## src/rtl/dac_c_spi.sv

```systemverilog
// Serial write controller for a 16-bit SPI-style DAC: shifts one word MSB-first on cs/sclk/sdi,
// then pulses ldac low. Includes its own async-assert / sync-deassert reset synchronizer.
module dac_c_spi #(
  parameter int unsigned DATA_W  = 16,
  parameter int unsigned CLK_DIV = 2,
  parameter int unsigned CS_GAP  = 2,
  parameter int unsigned LDAC_W  = 2
) (
  input  logic              clk,
  input  logic              rst_n,
  input  logic [DATA_W-1:0] din,
  input  logic              din_vld,
  output logic              rdy,
  output logic              cs,
  output logic              sclk,
  output logic              sdi,
  output logic              ldac
);

  localparam int unsigned CntW = 16;
  localparam int unsigned BitW = (DATA_W > 1) ? $clog2(DATA_W) : 1;

  typedef enum logic [1:0] {StIdle, StShift, StGap, StLoad} state_e;

  logic [1:0]        sync_q;
  logic              rst_int_n;
  state_e            state_q, state_d;
  logic [CntW-1:0]   cnt_q, cnt_d;
  logic [BitW-1:0]   bit_q, bit_d;
  logic [DATA_W-1:0] sh_q, sh_d;
  logic              cs_q, cs_d, sclk_q, sclk_d, sdi_q, sdi_d, ldac_q, ldac_d, rdy_q, rdy_d;

  always_ff @(posedge clk or negedge rst_n) begin
    if (!rst_n) sync_q <= 2'b00;
    else        sync_q <= {sync_q[0], 1'b1};
  end
  assign rst_int_n = sync_q[1];

  // rdy is gated by the first sync stage so it rises on the same edge the FSM leaves reset.
  assign rdy_d = sync_q[0] & (state_d == StIdle);

  always_ff @(posedge clk or negedge rst_n) begin
    if (!rst_n) rdy_q <= 1'b0;
    else        rdy_q <= rdy_d;
  end

  always_comb begin
    state_d = state_q;
    cnt_d   = cnt_q;
    bit_d   = bit_q;
    sh_d    = sh_q;
    cs_d    = cs_q;
    sclk_d  = sclk_q;
    sdi_d   = sdi_q;
    ldac_d  = ldac_q;
    case (state_q)
      StIdle: begin
        if (din_vld && rdy_q) begin
          state_d = StShift;
          sh_d    = din;
          cs_d    = 1'b0;
          sclk_d  = 1'b0;
          sdi_d   = din[DATA_W-1];
          cnt_d   = '0;
          bit_d   = '0;
        end
      end
      StShift: begin
        if (cnt_q == CntW'(CLK_DIV - 1)) begin
          cnt_d = '0;
          if (!sclk_q) begin
            sclk_d = 1'b1;
          end else begin
            sclk_d = 1'b0;
            if (bit_q == BitW'(DATA_W - 1)) begin
              cs_d    = 1'b1;
              sdi_d   = 1'b0;
              state_d = StGap;
            end else begin
              sh_d  = sh_q << 1;
              sdi_d = sh_q[DATA_W-2];
              bit_d = bit_q + 1'b1;
            end
          end
        end else begin
          cnt_d = cnt_q + 1'b1;
        end
      end
      StGap: begin
        if (cnt_q == CntW'(CS_GAP - 1)) begin
          cnt_d   = '0;
          ldac_d  = 1'b0;
          state_d = StLoad;
        end else begin
          cnt_d = cnt_q + 1'b1;
        end
      end
      StLoad: begin
        if (cnt_q == CntW'(LDAC_W - 1)) begin
          cnt_d   = '0;
          ldac_d  = 1'b1;
          state_d = StIdle;
        end else begin
          cnt_d = cnt_q + 1'b1;
        end
      end
      default: state_d = StIdle;
    endcase
  end

  always_ff @(posedge clk or negedge rst_int_n) begin
    if (!rst_int_n) begin
      state_q <= StIdle;
      cnt_q   <= '0;
      bit_q   <= '0;
      sh_q    <= '0;
      cs_q    <= 1'b1;
      sclk_q  <= 1'b0;
      sdi_q   <= 1'b0;
      ldac_q  <= 1'b1;
    end else begin
      state_q <= state_d;
      cnt_q   <= cnt_d;
      bit_q   <= bit_d;
      sh_q    <= sh_d;
      cs_q    <= cs_d;
      sclk_q  <= sclk_d;
      sdi_q   <= sdi_d;
      ldac_q  <= ldac_d;
    end
  end

  assign rdy  = rdy_q;
  assign cs   = cs_q;
  assign sclk = sclk_q;
  assign sdi  = sdi_q;
  assign ldac = ldac_q;

endmodule

```

## config.mk

```make
export PLATFORM = asap7
export DESIGN_NAME = dac_c_spi
export DESIGN_NICKNAME = d
export VERILOG_FILES = /design/src/rtl/dac_c_spi.sv
export SDC_FILE = /design/constraint.sdc
export NUM_CORES = 1
export LEC_CHECK = 0
export BUFFER_PORTS_ARGS = -buffer_cell BUFx2_ASAP7_75t_R
export CAP_MARGIN = 25
export CORE_MARGIN = 1
export CORE_UTILIZATION = 40
export CORNER = BC
export DETAILED_ROUTE_END_ITERATION = 6
export SLEW_MARGIN = 20
export SYNTH_ARGS = -nofsm -noshare
export SYNTH_HDL_FRONTEND = slang
export SYNTH_SLANG_ARGS = --single-unit
```

## constraint.sdc

```tcl
# times in ps, capacitances in fF
create_clock -name clk -period 348 [get_ports clk]
set_clock_uncertainty 10 [all_clocks]
set_input_delay 52.2 -clock clk [delete_from_list [all_inputs] [get_ports clk]]
set_output_delay 52.2 -clock clk [all_outputs]
set_load 3 [all_outputs]
```

### Word-level counts from Yosys, hierarchy flattened

Cells that the tools add are included.

| storage, ports and cells | value |
|---|---|
| logic and storage cells | 72 |
| bits in registers | 44 |
| output and inout bits | 5 |

| operators by class | value |
|---|---|
| multiplexer cells | 36 |
| $add $sub $neg | 2 |
| bitwise logic cells | 1 |
| equal/unequal tests | 12 |
| reduce and logical (&&, ||, !) cells | 11 |

Operators by type and width:

| cell | count |
|---|---|
| 2-to-1 mux 15 bit | 4 |
| 2-to-1 mux 16 bit | 2 |
| case mux 16 bit (2 select lines) | 1 |
| case mux 15 bit (2 select lines) | 1 |
| adder 16 x 1 -> 16 bit (second input constant) | 1 |
| equality test 16 x 1 -> 1 bit (second input constant) | 1 |
| 2-to-1 mux 4 bit | 4 |
| inequality test 2 bit (second input constant) | 7 |
| 2-to-1 mux 1 bit | 12 |
| 2-to-1 mux 2 bit | 6 |
| AND reduction 5 bit | 2 |
| case mux 1 bit (2 select lines) | 4 |
| case mux 2 bit (4 select lines) | 1 |
| case mux 4 bit (2 select lines) | 1 |
| AND reduction 3 bit | 2 |
| adder 4 x 1 -> 4 bit (second input constant) | 1 |
| equality test 2 bit (second input constant) | 2 |
| equality test 4 bit (second input constant) | 1 |
| logical NOT 2 bit | 2 |
| AND reduction 4 bit | 1 |
| nonzero test 2 bit | 2 |
| OR reduction 3 bit | 1 |
| equality test 2 x 1 -> 1 bit (second input constant) | 1 |
| AND 1 bit | 1 |
| logical AND 1 bit | 1 |

### Depth between registers and ports, before layout

Gate-level depths: netlist (run 1).

| logic depth | value |
|---|---|
| word-level depth | 7 |
| gate-level depth with buffers | 9 |
| mapped depth without buffers | 5 |

### Least setup slack after synthesis (run 1)

No wires, ideal clock.

| timing | value |
|---|---|
| path kind | flip-flop to flip-flop |
| start | reg cnt_q[2] |
| end | reg cnt_q[12] |
| period minus slack after synthesis | 240.5 ps |
| arrival | 215.5 ps |
| library setup time | 15.1 ps |
| stages on the path, launching flop included | 7 |
| slack | 107.5 ps |
| path buffers | 1 |
| required time | 322.9 ps |
| cells stage by stage | DFFASRHQNx1 > OR3x2 > OR5x1 > OR4x1 > BUFx6f > OR4x1 > AOI21x1 |

| on the way | value |
|---|---|
| longest elaborated chain between the ends | 3 |
| elaborated cells between the ends (all ways) | 4 |
| classes of those cells | add/sub (1); eq/ne (1); mux (2) |

Ends and longest elaborated chain:

| what | line | RTL |
|---|---|---|
| start, declared | 28 | `logic [CntW-1:0] cnt_q, cnt_d;` |
| start signal, assigned | 123 | `cnt_q <= cnt_d;` |
| adder 16 x 1 -> 16 bit or equality test 16 x 1 -> 1 bit (tied branches) | n/a |  |
| 2-to-1 mux 16 bit * | 69, 90, 99 |  |
| case mux 16 bit (2 select lines) * | 56 | `case (state_q)` |

Every way passes the cells marked *; elsewhere a longest branch is shown, timed or not.
A chain may end at the register's enable or synchronous reset.

### Final worst setup path (run 1)

| timing | value |
|---|---|
| start | reg state_q[1] |
| end | reg sh_q[0] |

| on the way | value |
|---|---|
| longest elaborated chain between the ends | 3 |
| elaborated cells between the ends (all ways) | 9 |
| classes of those cells | eq/ne (5); mux (1); reduce/logical (3) |

Ends and longest elaborated chain:

| what | line | RTL |
|---|---|---|
| start, declared | 27 | `state_e state_q, state_d;` |
| start signal, assigned | 113 | `state_q <= StIdle;` |
| start signal, assigned | 122 | `state_q <= state_d;` |
| equality test 2 x 1 -> 1 bit or logical NOT 2 bit (tied branches) | 56 |  |
| inequality test 2 bit (no source line) or nonzero test 2 bit (tied branches) | n/a |  |
| AND reduction 5 bit (no source line) | n/a |  |
| end signal, assigned | 116 | `sh_q <= '0;` |
| end signal, assigned | 125 | `sh_q <= sh_d;` |
| end, declared | 30 | `logic [DATA_W-1:0] sh_q, sh_d;` |

Several ways; a longest one is shown, not always the timed one.

==> results of run 1 <==
==> cells in the final DEF, fill, tap and decap left out, drive strengths merged <==
cell type	count
AND2	5
AND3	11
AND4	22
AND5	2
AO21	17
AO22	1
AO31	1
AOI21	16
AOI22	1
BUF	35
DFFASRHQN	44
INV	33
NAND2	16
NAND3	1
NOR2	10
NOR3	1
OA21	8
OA211	7
OA22	1
OAI21	4
OAI22	2
OR2	2
OR3	19
OR4	8
OR5	1
TIEHI	45
==> stage by stage <==
step	worst slack (ps)	power [W]	area (sq um)
floorplan	107	0.000722	37.0
global placement	88.0	0.000760	39.7
detailed placement	84.2	0.000761	39.7
CTS	80.9	0.000869	40.7
global route	68.7	0.000901	40.7
finish	76.3	0.000866	40.7
==> state kept, by name, summed over array words and instances, names as in the netlist <==
signal	count
sclk	1
cnt_q	16
sync_q	2
bit_q	4
rdy	1
sh_q	15
cs	1
state_q	2
sdi	1
ldac	1
==> where the power goes <==
part	total, W	leakage, nW	internal (W)	switching (W)
clock	0.000109	0.571	0.0000471	0.0000623
combinational	0.000428	13.7	0.000190	0.000238
sequential	0.000329	4.94	0.000261	0.0000680
==> worst min-delay path: cells and delay by family <==
| kind | cells | cell delay, ps |
|---|---|---|
| buffers and inverters | 3 | 35 |
==> cell families after synthesis <==
family,share of synthesized area
compound gates,0.182
buf+inv,0.0740
flops,0.475
other cells,0.00125
simple gates,0.267
==> per-layer routing <==
metal  track usage  vias up  wire, um
M1               -      950         -
M2           0.153     1384       269
M3           0.118      117       288
M4          0.0160       21        36
M5          0.0175        0        22
M6               0        0         0
M7               0        -         0
==> final cells by class <==
class                      count  share of cell area
sequential                    44               0.410
multi-input combinational    156               0.388
timing repair buffer          28              0.0513
tap                           68              0.0487
tie                           45              0.0484
inverter                      32              0.0344
clock buffer                   7              0.0176
clock inverter                 1             0.00179
==> worst min-delay path by stage <==
stage	cells after the start	slack, ps	endpoint
4_1_cts	3	11	sync_q[0]
3_3_place_gp	1	24	sync_q[1]
2_1_floorplan	1	22	sync_q[1]
6_report	3	12	sync_q[0]
3_5_place_dp	1	24	sync_q[1]
5_1_grt	3	9	sync_q[0]
==> synthesized netlist by cell type <==
master / count
DFFASRHQNx1: 44
INVx1: 32
AND4x1: 22
OR3x1: 18
AO21x1: 17
AOI21x1: 16
NAND2x1: 15
AND3x1: 11
NOR2x1: 10
BUFx2: 8
OA21x2: 8
OR4x1: 8
OA211x2: 7
AND2x2: 4
BUFx3: 4
OAI21x1: 4
AND5x1: 2
OAI22x1: 2
OR2x2: 2
AND2x4: 1
AO22x1: 1
AO31x2: 1
AOI22x1: 1
BUFx4f: 1
BUFx6f: 1
NAND2x2: 1
NAND3x1: 1
NOR3x1: 1
OA22x2: 1
OR3x2: 1
OR5x1: 1
TIEHIx1: 1
==> results.yml, run 1 <==
critical_path:
  worstSetupPathType: "reg2reg"
  r2r_slack_ps: 76
  cp-startpoint: "state_q[1]"
  timing.rr.start: "state_q[1]"
  cp_data_arrival_time_ps: 292
  cp_data_required_time_ps: 368
  r2r_cells: 5
  path_depth: 5
  end_kind: "flip-flop"
  cp_slowest_cell: "DFFASRHQNx1"
  path_buf_inv: 0
  r2r_end: "sh_q[0]"
  cp_top_family: "simple AND/OR/NAND/NOR gates"
  cp_max_fo: 19
  cpPeakStageDelay_ps: 69
  worstSetupEndpoint: "sh_q[0]"
  crit_chain: "AND2x4, AND3x1, OR2x2, NAND2x2, AO22x1"
  crit_path_start_kind: "flip-flop"
layout:
  seq_area_sq_um: 16.7
  final_layout_size_suffix_gt1_frac: 0.198
  multiInputGateArea_sq_um: 15.8
  synthToLayoutAreaGrowth_pct: 15.9
  fin_cells: 381
  diodes: 0
  finish.utilization: 0.477
  fin_nets: 331
  fillers: 469
global_routing:
  grt_usage: 0.0620
  grt_pass1_wl_mm: 1.04
  grt_overflow: 0
  grt_pass1_vias: 2329
  grt_max_degree: 25
synth:
  ys_top_cells_by_area: "DFFASRHQNx1 (48%), AND4x1 (6.4%), AOI21x1 (5.3%)"
  syn_area_sq_um: 35.1
  synth_top_area_share: 0.475
  syn_inst: 247
  synth_seq_cells: 44
  synth_top_cell_by_area: "DFFASRHQNx1"
  seq_area_frac_synth: 0.475
  ys_warn_count: 1
  yosys.cell_types.count: 32
  syn_avg_cell_area_sq_um: 0.142
routing:
  avgRoutedWirePerCell_um: 1.62
  num_vias: 2472
  drt-pass1-iter-count: 3
  wl_um: 616
  antenna_left: 0
  vias_per_cell: 6.49
  drc: 0
  drt_iter0_markers: 34
min_path:
  holdCritPathClass: "in2async"
placed_design:
  portBuffers: 23
  placed_cells: 371
  hpwlAfterDp_um: 453
  gp_congestion: 0.535
floorplanning:
  die_area_sq_um: 129
  initial_utilization: 0.412
  row_count: 34
  fp.dieH_um: 11.4
  core_sq_um: 85.3
  io_pins: 24
  die_w_um: 11.4
sta:
  drv_slew: 0
  min_period_ps: 272
  relSlewSlack: 0.536
  rsz0062_at_grt: "no"
  finalHoldViolCount: 0
  setup_viol: 0
  fin_tns_setup_ps: 0
  max_freq_mhz: 3680
  worstMarginPinSlew_ps: 149
  holdWs_ps: 11.8
  finalCritPeriodShare: 0.781
cts:
  h-tree-depth: 2
  cts_resized: 0
  cts_sinks: 44
  cts_tree: "done"
  path_clk_slew_ps: 30
  cts_setup_buffers: 0
  cts_root_buf: "BUFx2"
  clock_path_buffers: 2
  hold_buffers: 2
  worstSkewPairLatency_ps: 41
  cts_buffers: 5
run:
  drv_cap: 0
pwr:
  power.leakage_nw: 19.2
  power.ir.vdd_worst_v: 0.00364
  power_density_nw_per_um2: 21300
outcome:
  status: "finished clean"
Power figures use the tool's default switching activity.
==> inputs of run 2 (changes only) <==
--- a/config.mk
+++ b/config.mk
@@ -5,6 +5,7 @@
 export SDC_FILE = /design/constraint.sdc
 export NUM_CORES = 1
 export LEC_CHECK = 0
+export ABC_AREA = 1
 export BUFFER_PORTS_ARGS = -buffer_cell BUFx2_ASAP7_75t_R
 export CAP_MARGIN = 25
 export CORE_MARGIN = 1
==> constraint.sdc (replaced) <==
# times in ps, capacitances in fF
create_clock -name clk -period 230 [get_ports clk]
set_clock_uncertainty 10 [all_clocks]
set_input_delay 34.5 -clock clk [delete_from_list [all_inputs] [get_ports clk]]
set_output_delay 34.5 -clock clk [all_outputs]
set_load 3 [all_outputs]
==> run 2 against run 1 <==
  * Clock power up 88%
  * Total power down 50%
  * Sequential cell count unchanged
  * First-iteration DRC count up 26%
  * Sequential power down 41%
  * Largest power group is now the clock network
  * Setup slack worse by 65 ps
  * Cell count up 21%
  * Register-to-register slack worse by 65 ps
  * Highest routed layer unchanged
  * Combinational power down 91%
  * Area after synthesis up 14%
==> results.yml, run 2 <==
outcome:
  status: "finished clean"
pwr:
  power.ir.vdd_worst_v: 0.00387
  power_density_nw_per_um2: 9180
  power.leakage_nw: 25.6
global_routing:
  grt_usage: 0.0575
  grt_overflow: 0
  grt_max_degree: 33
  grt_pass1_vias: 2568
  grt_pass1_wl_mm: 1.12
critical_path:
  worstSetupPathType: "reg2reg"
  crit_path_start_kind: "flip-flop"
  path_buf_inv: 1
  end_kind: "flip-flop"
  cp_data_required_time_ps: 249
  cp_max_fo: 9
  cp_data_arrival_time_ps: 237
  cpPeakStageDelay_ps: 57
  r2r_cells: 8
  crit_chain: "NAND2x1, NOR2x1, NAND2x1, OAI21x1, NAND3x2, BUFx3, NAND2x1, OAI21x1"
  cp_slowest_cell: "DFFASRHQNx1"
  path_depth: 8
  crit_top_cell: "NAND2x1"
  cp_top_family: "simple AND/OR/NAND/NOR gates"
layout:
  final_layout_size_suffix_gt1_frac: 0.208
  fin_nets: 407
  top_register: "cnt_q"
  diodes: 0
  final_cell_mix: "NOR2x1 (51), NAND2x1 (49), INVx1 (47), TIEHIx1 (45), DFFASRHQNx1 (44)"
  final_common_cell: "NOR2x1"
  synthToLayoutAreaGrowth_pct: 19.0
  largest_reg_flops: 16
  reg_top3: "cnt_q (16), sh_q (15), bit_q (4)"
  fin_cells: 461
cts:
  h-tree-depth: 2
  clock_path_buffers: 2
  cts_tree: "done"
  worstSkewPairLatency_ps: 41
  cts_buffers: 5
  cts_sinks: 44
  path_clk_slew_ps: 32
  cts_root_buf: "BUFx2"
synth:
  synthTopCellsByCount: "NOR2x1 (51), NAND2x1 (49), INVx1 (47)"
  synth_top_area_share: 0.418
  yosys.cell_types.count: 30
  seq_area_frac_synth: 0.418
  ys_warn_count: 1
  synth_top_cell_by_area: "DFFASRHQNx1"
  synthFlopType: "DFFASRHQNx1"
  yosysMostFrequentCell: "NOR2x1"
  async_reset_ff_frac: 1.00
  syn_inst: 303
  syn_avg_cell_area_sq_um: 0.132
  syn_area_sq_um: 39.9
  synth_seq_cells: 44
  ys_top_cells_by_area: "DFFASRHQNx1 (42%), NOR2x1 (11%), NAND2x1 (11%)"
routing:
  m4WireLength_um: 30
  vias_per_cell: 5.77
  antenna_left: 0
  num_vias: 2658
  drc: 0
  m2_length_um: 276
  avgRoutedWirePerCell_um: 1.39
  top_layer: "M5"
  m3_wirelength_um: 312
  drt_iter0_markers: 43
  wl_um: 643
  drt-pass1-iter-count: 2
sta:
  finalCritPeriodShare: 0.950
  fin_tns_setup_ps: 0
  setup_viol: 0
  worstMarginPinSlew_ps: 123
  min_period_ps: 219
  max_freq_mhz: 4570
  finalHoldViolCount: 0
  relSlewSlack: 0.615
  drv_slew: 0
  rsz0062_at_grt: "no"
placed_design:
  placed_cells: 450
  hpwlAfterDp_um: 490
  portBuffers: 23
  gp_congestion: 0.514
floorplanning:
  core_sq_um: 96.6
  io_pins: 24
  die_w_um: 12.0
  fp.dieH_um: 12.0
  die_area_sq_um: 144
  initial_utilization: 0.414
  row_count: 36
min_path:
  whs_path_depth: 4
  holdCritPathClass: "in2reg"
run:
  drv_cap: 0
run 2: cell types whose count changed after synthesis, moves of 6 or more:
cell,delta
OR4x1,-6
NAND2x2,+10
INVx1,+15
OAI21x1,+20
OA211x2,-7
AO21x1,+6
AND4x1,-20
NAND2x1,+34
AOI21x1,-9
OR3x1,-18
NOR2x1,+41
run 2: logic make-up (layout without fill, tap and decap cells):
group | Yosys count | count (layout) | share of synthesized area
AOI/OAI and AO/OA | 64 | 64 | 0.169
xor gates and xnor gates | 2 | 2 | 0.00803
buffers and inverters | 57 | 99 | 0.0770
DFF | 44 | 44 | 0.418
other | 1 | 45 | 0.00109
and+or+nand+nor | 135 | 135 | 0.327
run 2: layout make-up:
class	instances	area, sq um
fillers	550	49.0
multi-input cells	201	20.1
flip-flops and latches	44	16.7
repair buffers	41	3.38
inverters	50	2.25
well taps	72	2.10
tie cells	45	1.97
clock buffers	8	1.01
run 2: worst paths after layout:
path                            from   endpoint  slack, ps
max                         cnt_q[1]   sh_q[14]         11
min                           din[8]    sh_q[8]          3
max reg2reg                 cnt_q[1]   sh_q[14]         11
min reg2reg                sync_q[0]  sync_q[1]         25
max in group asynchronous  sync_q[1]  cnt_q[14]         98
min in group asynchronous      rst_n        rdy          6
run 2: per-layer routing:
layer | GRT usage | up-vias
M7 | 0 | -
M6 | 0 | 0
M5 | 0.0185 | 0
M4 | 0.0138 | 23
M3 | 0.113 | 89
M2 | 0.136 | 1484
M1 | - | 1062
run 2: report_power, final:
part / internal [W] / total [W] / switching, W
Combinational: 0.0000137 / 0.0000380 / 0.0000243
Clock: 0.000108 / 0.000205 / 0.0000971
Sequential: 0.000190 / 0.000193 / 0.00000290
Total: 0.000312 / 0.000436 / 0.000124
run 2: metrics by stage:
stage	power [W]	utilization	hold slack (ps)	setup slack, ps	area, sq um
floorplan	0.000223	-	7.60	17.3	41.9
global placement	0.000236	0.479	19.1	17.2	46.3
detailed placement	0.000236	0.479	19.2	15.7	46.3
CTS	0.000440	0.492	2.09	9.94	47.5
global route	0.000450	0.492	1.23	3.79	47.5
finish	0.000436	0.492	2.55	11.4	47.5
run 2: timing repair:
action | in CTS | in global routing
hold endpoints to repair | 3 | 0
setup buffers | 0 | 0
hold buffers | 3 | 0
resized for setup | 0 | 0
setup endpoints to repair | 0 | 0
run 2: worst min-delay path, stage by stage:
cell     delay, ps
BUFx2           11
NOR2x1           7
AO21x1          11
OAI21x1          6
